<file path="src/rtl/alub_fwd_stage.sv">
// rtl/alub_fwd_stage.sv - ALU B-operand select with EX/MEM and MEM/WB forwarding into ID/EX; ALUB_FWD_STATS_EN adds forward counters
module alub_fwd_stage #(
  parameter int XLEN       = 32,
  parameter int REG_ADDR_W = 5
) (
  input  logic                  clk,
  input  logic                  rst,
  input  logic                  stall,
  input  logic                  flush,
  input  logic                  in_valid,
  input  logic                  ALUBSrc,
  input  logic [XLEN-1:0]       ImmExt,
  input  logic [XLEN-1:0]       RUrs2,
  input  logic [REG_ADDR_W-1:0] rs2_addr,
  input  logic [REG_ADDR_W-1:0] exmem_rd,
  input  logic                  exmem_RUWr,
  input  logic [XLEN-1:0]       exmem_result,
  input  logic [REG_ADDR_W-1:0] memwb_rd,
  input  logic                  memwb_RUWr,
  input  logic [XLEN-1:0]       memwb_result,
  output logic [XLEN-1:0]       B,
  output logic [XLEN-1:0]       StoreData,
  output logic                  B_valid,
  output logic [1:0]            FwdSel,
  output logic [15:0]           fwd_ex_cnt,
  output logic [15:0]           fwd_wb_cnt
);

  localparam logic [1:0] SEL_REG = 2'd0;
  localparam logic [1:0] SEL_WB  = 2'd1;
  localparam logic [1:0] SEL_EX  = 2'd2;
  localparam logic [1:0] SEL_IMM = 2'd3;

  logic            ex_hit;
  logic            wb_hit;
  logic [XLEN-1:0] rs2val;
  logic [XLEN-1:0] bsel;
  logic [1:0]      fwdsel_d;
  logic            load_en;

  // Resolve rs2: EX/MEM holds the newest value so it beats MEM/WB; x0 never forwards
  always_comb begin
    ex_hit   = exmem_RUWr && (exmem_rd != '0) && (exmem_rd == rs2_addr);
    wb_hit   = memwb_RUWr && (memwb_rd != '0) && (memwb_rd == rs2_addr);
    rs2val   = RUrs2;
    fwdsel_d = SEL_REG;
    if (ex_hit) begin
      rs2val   = exmem_result;
      fwdsel_d = SEL_EX;
    end else if (wb_hit) begin
      rs2val   = memwb_result;
      fwdsel_d = SEL_WB;
    end
    bsel = rs2val;
    if (ALUBSrc) begin
      bsel     = ImmExt;
      fwdsel_d = SEL_IMM;
    end
  end

  assign load_en = !flush && !stall;

  // ID/EX boundary registers: rst > flush > stall > load
  always_ff @(posedge clk) begin
    if (rst) begin
      B         <= '0;
      StoreData <= '0;
      B_valid   <= 1'b0;
      FwdSel    <= SEL_REG;
    end else if (flush) begin
      B         <= '0;
      StoreData <= '0;
      B_valid   <= 1'b0;
      FwdSel    <= SEL_REG;
    end else if (!stall) begin
      B         <= bsel;
      StoreData <= rs2val;
      B_valid   <= in_valid;
      FwdSel    <= fwdsel_d;
    end
  end

`ifdef ALUB_FWD_STATS_EN
  logic [15:0] ex_cnt;
  logic [15:0] wb_cnt;
  logic        count_en;

  assign count_en = load_en && in_valid && !ALUBSrc;

  // Saturating forward counters; only rst clears them
  always_ff @(posedge clk) begin
    if (rst) begin
      ex_cnt <= '0;
      wb_cnt <= '0;
    end else if (count_en) begin
      if (ex_hit && (ex_cnt != 16'hFFFF)) begin
        ex_cnt <= ex_cnt + 16'd1;
      end
      if (!ex_hit && wb_hit && (wb_cnt != 16'hFFFF)) begin
        wb_cnt <= wb_cnt + 16'd1;
      end
    end
  end

  assign fwd_ex_cnt = ex_cnt;
  assign fwd_wb_cnt = wb_cnt;
`else
  logic unused_load_en;
  assign unused_load_en = load_en;
  assign fwd_ex_cnt     = 16'h0000;
  assign fwd_wb_cnt     = 16'h0000;
`endif

endmodule

</file>
<file path="config.mk">
export PLATFORM = ihp-sg13g2
export DESIGN_NAME = alub_fwd_stage
export DESIGN_NICKNAME = d
export VERILOG_FILES = /design/src/rtl/alub_fwd_stage.sv
export SDC_FILE = /design/constraint.sdc
export NUM_CORES = 1
export LEC_CHECK = 0
export BUFFER_PORTS_ARGS = -buffer_cell sg13g2_buf_1
export CORE_MARGIN = 25
export CORE_UTILIZATION = 30
export DETAILED_ROUTE_END_ITERATION = 8
export SYNTH_ARGS = -nofsm -noshare
export SYNTH_HDL_FRONTEND = slang
export SYNTH_SLANG_ARGS = --single-unit
</file>
<file path="constraint.sdc">
create_clock -name clk -period 3 [get_ports clk]
set_input_delay 0.9 -clock clk [delete_from_list [all_inputs] [get_ports clk]]
set_output_delay 0.9 -clock clk [all_outputs]
set_load 0.05 [all_outputs]
</file>
==> reports/qor.yml, run 1 <==
outcome: "complete, but fails checks"
violations: "max-fanout violations"
ys_top_cells_by_area: "dfrbpq_1, o21ai_1, nor4_2"
maxCapViolCount: 0
clock_sinks: 67
ctsHoldBuffers: 0
power.leakage_nw: 1200
num_rows: 46
dp_hpwl_microns: 28300
cp.required_ns: 3.18
use_metal3_pct: 13.5
wl_metal4_microns: 1130
synth_top_area_share_pct: 34.1
seq_area_frac_synth_pct: 34.1
synth-seq-cells: 67
synthFlopType: "dfrbpq_1"
wl_metal2_microns: 17100
wire_per_inst_microns: 33.1
cp_max_fo: 8
busiest_layer: "Metal2"
cts_made_buffers: 17
fp.dieH_microns: 229
clk_pin_slew_worst_paths_ns: 0.03
io_pins: 250
grt_setup_unrepaired: "false"
slew_violations: 0
tns_ns: 0
cts-htree-levels: 4
drtIter0Drc: 395
cts_setup_buffers: 0
die_area_sq_um: 52500
firstDrtPassIters: 4
switching_share_pct: 23.9
hp-class: "reg2reg"
ant_nets: 0
p_int_w: 0.00221
grt_max_degree: 17
p_comb_share_pct: 15.8
worst_pin_slew_ns: 0.486
coreArea_sq_um: 31000
synth_common_cells: "o21ai_1, buf_1, dfrbpq_1"
p_clk_share_pct: 40.2
fin_skew_ns: 0
vdd_ir_drop_max_mv: 3.67
grt_usage_pct: 8.36
max_freq_ghz: 0.470
synth_area_leader_cell: "dfrbpq_1"
relSlewSlack_pct: 80.6
yosysUniqueCellTypes: 28
power_switching_w: 0.000693
globalRoutemetal2Util_pct: 20.5
fin_crit_ns: 2.13
drive_gt1_share_pct: 5.86
hold_viol: 0
p_per_area_nw_per_um2: 233
cts_tree: "built"
grt_pass1_vias: 6169
io_buffers: 217
cp-start-kind: "primary input"
avgSynthCellArea_sq_um: 14.5
seqPwrFrac_pct: 44.0
min_period_over_period_pct: 70.9
grt_pass1_wl_microns: 47300
drv_fanout: 1
syn_inst: 662
grt_overflow: 0
antenna_cells: 0
antenna_found_initial: 0
setup_viol: 0
synth.most_common_cell: "o21ai_1"
dp.cells: 977
route.detailed.drc: 0
die_w_microns: 229
drt-total-wl_microns: 33400
cts.repair.resized: 0
areaGrowthSynthToFinish_pct: 29.4
clock_path_buffers: 2
cts-root-buf: "buf_8"
gp_congestion: 0.598
wl_metal3_microns: 15100
routed_via_density: 6.09
crit_path_end_kind: "flop"
syn-cell-area_sq_um: 9620
nets: 1147
taps: 0
use_metal4_pct: 0.135
start_util_pct: 31.0
layoutNonFillerInstCount: 1007
ys.warnings.count: 1
crit_type: "in2reg"
vias: 6131
critPathArrivalTime_ns: 2.31
insertion_delay_ns: 0.30
## power by group through the flow
stage               logic, W  registers, W  clock network (W)
floorplan           0.000259       0.00135                  0
global placement    0.000450       0.00129                  0
detailed placement  0.000453       0.00129                  0
CTS                 0.000455       0.00128            0.00118
global route        0.000501       0.00128            0.00123
finish              0.000459       0.00128            0.00116
## stage by stage
step	hold slack [ns]	setup slack, ns	utilization (%)	total power, W	instance area, sq um
3_5_place_dp	0.287	0.585	37.5	0.00174	11600
2_1_floorplan	0.425	1.16	-	0.00161	10300
4_1_cts	0.296	0.918	40.1	0.00292	12500
3_3_place_gp	0.281	0.648	37.5	0.00174	11600
6_report	0.292	0.872	40.1	0.00290	12500
5_1_grt	0.313	0.787	40.1	0.00301	12500
## placed cells by master (no fill, tap or decap), types with 34 or more instances in the layout
cell type and instances:
tiehi 67, nor2_1 35, inv_1 45, o21ai_1 100
nand4_1 34, nor4_1 35, a21oi_1 35, dfrbpq_1 67
buf_1 320
## cell families (layout without fill, tap and decap cells)
| kind of cell | count (synthesis) | count (layout) | share of synthesized area [%] |
|---|---|---|---|
| and+or+nand+nor | 276 | 276 | 33.9 |
| other | 2 | 99 | 0.151 |
| AOI/OAI and AO/OA | 167 | 167 | 17.6 |
| buffers and inverters | 142 | 390 | 13.1 |
| DFF | 67 | 67 | 34.1 |
| xor gates and xnor gates | 8 | 8 | 1.21 |
## sequential cells by signal, indices dropped and copies added, names as in the netlist
register,count
B,32
B_valid,1
FwdSel,2
StoreData,32
## worst paths after layout
check        slack [ns]         start  cells past startpoint            to
min reg2reg        0.29  StoreData[1]                      2  StoreData[1]
min                0.29  StoreData[1]                      2  StoreData[1]
max                0.87   rs2_addr[0]                      8         B[16]
max reg2reg        2.45         B[30]                      2         B[30]
## routing by layer
metal,share of wire [%],vias up
Metal2,51,2900
Metal1,-,3074
Metal3,45,157
Metal5,0,-
Metal4,3.4,0
## critical path, cell delays in order
cell and delay (ns):
buf_1 0.10, xnor2_1 0.12, nand3_1 0.30, buf_2 0.19, buf_1 0.17, a221oi_1 0.26
and4_1 0.22, nor4_2 0.05
## area by class of cell
| type | count | area (sq um) |
|---|---|---|
| Clock buffer | 17 | 749 |
| Timing Repair Buffer | 327 | 2390 |
| Tie cell | 99 | 719 |
| Clock inverter | 13 | 70.8 |
| Inverter | 33 | 181 |
| Sequential cell | 67 | 3280 |
| Multi-Input combinational cell | 451 | 5060 |
| Fill cell | 2040 | 18600 |
Note: power is estimated with default switching activity, not from simulation.
==> inputs of run 2 (changes only) <==
clock period = 2.01 ns   (was 3 ns; I/O delays follow)
==> run 2 against run 1 <==
Against the previous run:
- the run still ends with max-fanout violations unresolved
- register-to-register slack worse by 0.97 ns
- utilization grew 1.2 points
- non-clock buffer count is 17 higher
- clock skew unchanged
- final cell count is 1.7% higher
- count of clock-buffer cells in the layout unchanged
- design area increased by 2.9%
- wire length grew 1.3%
- hold slack worse by 0.0022 ns
==> reports/qor.yml, run 2 (synthesis results as in run 1) <==
outcome: "complete, but fails checks"
violations: "max-fanout violations"
cp_max_fo: 8  # unchanged
grt_overflow: 0  # unchanged
cts.repair.resized: 0  # unchanged
vdd_ir_drop_max_mv: 3.62  # -1.2%
dp_hpwl_microns: 28600  # +1.3%
drt-total-wl_microns: 33800  # +1.3%
dp.cells: 994  # +1.7%
p_per_area_nw_per_um2: 342  # +47%
worst_pin_slew_ns: 0.372  # -0.114 ns
fin_crit_ns: 1.60
clk_pin_slew_worst_paths_ns: 0.03  # about the same
vias: 6163  # +0.52%
reg2reg_to: "B[29]"
ctsHoldBuffers: 0  # unchanged
min_period_over_period_pct: 79.5
max_freq_ghz: 0.626
n_fill_cell: 2020  # -0.98%
cp-start-kind: "primary input"
grt_setup_unrepaired: "false"
insertion_delay_ns: 0.30  # about the same
largest_registers: "B x32, StoreData x32, FwdSel x2"
cts_setup_buffers: 0  # unchanged
power.leakage_nw: 1190  # -1.1%
grt_pass1_wl_microns: 47700  # +0.73%
taps: 0  # unchanged
clock_sinks: 67  # unchanged
io_pins: 250  # unchanged
crit_type: "in2reg"
cp.required_ns: 2.19  # -0.99 ns
critPathArrivalTime_ns: 1.78  # -0.53 ns
layoutNonFillerInstCount: 1024  # +1.7%
num_rows: 46  # unchanged
mostFrequentLayoutCells: "buf_1, o21ai_1, dfrbpq_1, tiehi, inv_1"
antenna_cells: 0  # unchanged
areaGrowthSynthToFinish_pct: 33.2
crit_path_end_kind: "flop"
fp.dieH_microns: 229  # unchanged
die_area_sq_um: 52500  # unchanged
maxCapViolCount: 0  # unchanged
cts-htree-levels: 4  # unchanged
clock_path_buffers: 2  # unchanged
reg2reg_depth: 2  # unchanged
ant_nets: 0  # unchanged
critPathLaunch: "rs2_addr[1]"
route.detailed.drc: 0  # unchanged
slew_violations: 0  # unchanged
cts_tree: "built"
grt_max_degree: 17  # unchanged
rrSetupSlack_ns: 1.48  # -0.97 ns
grt_pass1_vias: 6160  # -0.15%
drive_gt1_share_pct: 7.91  # +2.1 points
relSlewSlack_pct: 85.1  # +4.5 points
tns_ns: 0  # unchanged
wire_per_inst_microns: 33.0  # -0.36%
cts-root-buf: "buf_8"
drv_fanout: 1  # unchanged
die_w_microns: 229  # unchanged
rr_startpoint: "B[29]"
gp_congestion: 0.593  # -0.75%
endpoint: "B[19]"
start_util_pct: 31.0  # unchanged
firstDrtPassIters: 4  # unchanged
routed_via_density: 6.02  # -1.1%
grt_usage_pct: 8.45  # +0.097 points
mostFrequentLayoutCell: "buf_1"
hold_viol: 0  # unchanged
cts_made_buffers: 17  # unchanged
io_buffers: 217  # unchanged
drtIter0Drc: 384  # -2.8%
antenna_found_initial: 0  # unchanged
setup_viol: 0  # unchanged
nets: 1164  # +1.5%
coreArea_sq_um: 31000  # unchanged
fin_skew_ns: 0  # unchanged
hp-class: "reg2reg"
[run 2: layer usage]
metal | up-vias | routed length [microns] | track usage (%) | share of wire, %
Metal1 | 3106 | - | - | -
Metal4 | 0 | 1480 | 0.295 | 4.4
Metal3 | 194 | 15300 | 13.8 | 45
Metal5 | - | 0 | 0 | 0
Metal2 | 2863 | 17000 | 20.4 | 50
[run 2: critical path, cell delays in order]
cell,delay [ns]
buf_1,0.10
xnor2_1,0.19
buf_8,0.13
buf_2,0.12
buf_1,0.15
a21oi_1,0.09
a221oi_1,0.14
and4_1,0.21
nor4_2,0.05
[run 2: through the flow]
| stage | setup WS (ns) | util, % | cell area [sq um] | hold WS [ns] | power [W] |
|---|---|---|---|---|---|
| finish | 0.412 | 41.3 | 12800 | 0.290 | 0.00438 |
| global route | 0.334 | 41.3 | 12800 | 0.302 | 0.00453 |
| CTS | 0.424 | 41.3 | 12800 | 0.294 | 0.00440 |
| detailed placement | 0.0994 | 38.6 | 12000 | 0.286 | 0.00264 |
| global placement | 0.117 | 38.6 | 12000 | 0.283 | 0.00263 |
| floorplan | 0.469 | - | 10300 | 0.425 | 0.00241 |
[run 2: where the power goes]
| group | internal (W) | switching (W) |
|---|---|---|
| sequential | 0.00188 | 0.0000208 |
| combinational | 0.000231 | 0.000498 |
| clock | 0.00121 | 0.000532 |
| total | 0.00332 | 0.00105 |
[run 2: final cells by class]
type	count	area [sq um]	share of cell area, %
flip-flops and latches	67	3280	25.6
multi-input cells	451	5060	39.5
inverters	33	181	1.42
repair buffers	344	2750	21.4
clock buffers	17	749	5.85
clock inverters	13	70.8	0.552
tie cells	99	719	5.61
[run 2: how the worst min path moves through the flow]
| stage | from | to | slack [ns] | depth (start not counted) |
|---|---|---|---|---|
| floorplan | StoreData[0] | StoreData[0] | 0.42 | 2 |
| global placement | StoreData[26] | StoreData[26] | 0.28 | 2 |
| detailed placement | StoreData[2] | StoreData[2] | 0.29 | 2 |
| CTS | StoreData[2] | StoreData[2] | 0.29 | 2 |
| global route | StoreData[0] | StoreData[0] | 0.30 | 2 |
| finish | StoreData[9] | StoreData[9] | 0.29 | 2 |
==> inputs of run 3 (changes only) <==
clock period = 1.5 ns   (was 2.01 ns; I/O delays follow)
==> run 3 against run 2 <==
Against the previous run:
- the run still ends with max-fanout violations unresolved
- global-route usage grew 0.10 points
- clock power grew 35%
- non-clock buffer count grew 50
- largest cell class unchanged
- largest power group unchanged
==> reports/qor.yml, run 3 (synthesis results as in run 1) <==
violations: "max-fanout violations"
antenna_cells: 0  # unchanged
crit_type: "in2reg"
preCtsSetupSlack_ns: -0.266  # -0.366 ns
clock_sinks: 67  # unchanged
min_period_over_period_pct: 94.3
wire_per_inst_microns: 31.8  # -3.6%
io_pins: 250  # unchanged
maxCapViolCount: 0  # unchanged
cp_max_fo: 8  # unchanged
cp.required_ns: 1.66  # -0.53 ns
nets: 1214  # +4.3%
clk_pin_slew_worst_paths_ns: 0.03  # about the same
hold_viol: 0  # unchanged
largest_registers: "B x32, StoreData x32, FwdSel x2"
wl_metal3_microns: 15400  # +0.53%
coreArea_sq_um: 31000  # unchanged
worst_slack_ns: 0.0855  # -0.327 ns
grt_pass1_wl_microns: 48800  # +2.4%
num_rows: 46  # unchanged
grt_overflow: 0  # unchanged
max_freq_ghz: 0.707
ant_nets: 0  # unchanged
vias: 6278  # +1.9%
gp_congestion: 0.594  # about the same
drt-total-wl_microns: 34200  # +1.1%
drive_gt1_share_pct: 12.0  # +4.1 points
relSlewSlack_pct: 89.6  # +4.4 points
cp-start-kind: "primary input"
routed_via_density: 5.85  # -2.9%
antenna_found_initial: 0  # unchanged
mostFrequentLayoutCells: "buf_1, o21ai_1, dfrbpq_1, tiehi, inv_1"
die_w_microns: 229  # unchanged
power.leakage_nw: 1150  # -3.3%
hp-class: "reg2reg"
p_per_area_nw_per_um2: 433  # +27%
route.detailed.drc: 0  # unchanged
die_area_sq_um: 52500  # unchanged
cts_tree: "built"
grt_pass1_vias: 6415  # +4.1%
taps: 0  # unchanged
drv_fanout: 1  # unchanged
io_buffers: 217  # unchanged
vdd_ir_drop_max_mv: 6.65  # +84%
fp.dieH_microns: 229  # unchanged
drtIter0Drc: 388  # +1.0%
grt_usage_pct: 8.56  # +0.10 points
areaGrowthSynthToFinish_pct: 43.5
critPathArrivalTime_ns: 1.58  # -0.20 ns
outcome: "complete, but fails checks"
slew_violations: 0  # unchanged
fin_crit_ns: 1.41
cts-htree-levels: 4  # unchanged
setup_viol: 0  # unchanged
cts-root-buf: "buf_8"
layoutNonFillerInstCount: 1074  # +4.9%
fin_area_sq_um: 13800  # +7.8%
cts_made_buffers: 17  # unchanged
grt_max_degree: 17  # unchanged
grt_setup_unrepaired: "false"
firstDrtPassIters: 4  # unchanged
wl_metal4_microns: 1250  # -15%
total_power_w: 0.00597  # +37%
fin_skew_ns: 0  # unchanged
n_fill_cell: 1970  # -2.5%
worst_pin_slew_ns: 0.261  # -0.111 ns
wl_metal2_microns: 17500  # +2.9%
insertion_delay_ns: 0.30  # about the same
start_util_pct: 31.0  # unchanged
postPlaceCellArea_sq_um: 13000  # +8.3%
dp.cells: 1044  # +5.0%
crit_path_end_kind: "flop"
mostFrequentLayoutCell: "buf_1"
dp_hpwl_microns: 28700  # +0.17%
clock_path_buffers: 2  # unchanged
top_layer: "Metal5"
ctsHoldBuffers: 0  # unchanged
[run 3: final timing paths]
| kind | from | endpoint | slack [ns] | depth (start not counted) |
|---|---|---|---|---|
| setup / recovery | rs2_addr[1] | B[26] | 0.09 | 11 |
| hold / removal | StoreData[19] | StoreData[19] | 0.29 | 2 |
| setup reg to reg | B[30] | B[30] | 0.97 | 2 |
| hold reg to reg | StoreData[19] | StoreData[19] | 0.29 | 2 |
[run 3: repair_timing]
action                                 CTS  global route
endpoints found under the hold margin    0             0
setup endpoints to repair                0             1
gates resized for setup                  0             1
setup buffers                            0             0
[run 3: critical path: stages]
cell	delay (ns)
buf_1	0.09
buf_1	0.08
nor4_1	0.04
o21ai_1	0.10
nand4_1	0.16
buf_8	0.15
buf_16	0.09
buf_8	0.07
buf_2	0.10
and4_1	0.11
nor4_2	0.13
[run 3: area by class of cell]
cell class / count / area [sq um] / share of cell area (%)
inverters: 33 / 181 / 1.31
clock buffers: 17 / 749 / 5.43
flip-flops and latches: 67 / 3280 / 23.8
clock inverters: 13 / 70.8 / 0.513
multi-input cells: 451 / 5060 / 36.7
repair buffers: 394 / 3740 / 27.1
tie cells: 99 / 719 / 5.21
[run 3: metrics by stage]
stage / utilization (%) / TNS, ns / hold slack [ns]
CTS: 44.5 / 0 / 0.294
global placement: 41.8 / -6.30 / 0.282
finish: 44.5 / 0 / 0.288
detailed placement: 41.8 / -8.25 / 0.285
floorplan: - / 0 / 0.425
global route: 44.5 / 0 / 0.304
[run 3: metal layers]
metal | track usage [%] | up-vias
Metal5 | 0 | -
Metal4 | 0.388 | 4
Metal3 | 13.6 | 177
Metal2 | 21.0 | 2886
Metal1 | - | 3211
[run 3: report_power, final]
| part | switching [W] | internal, W | total, W |
|---|---|---|---|
| registers | 0.0000278 | 0.00252 | 0.00255 |
| logic | 0.000681 | 0.000394 | 0.00108 |
| clock network | 0.000725 | 0.00162 | 0.00235 |
| total | 0.00143 | 0.00454 | 0.00597 |
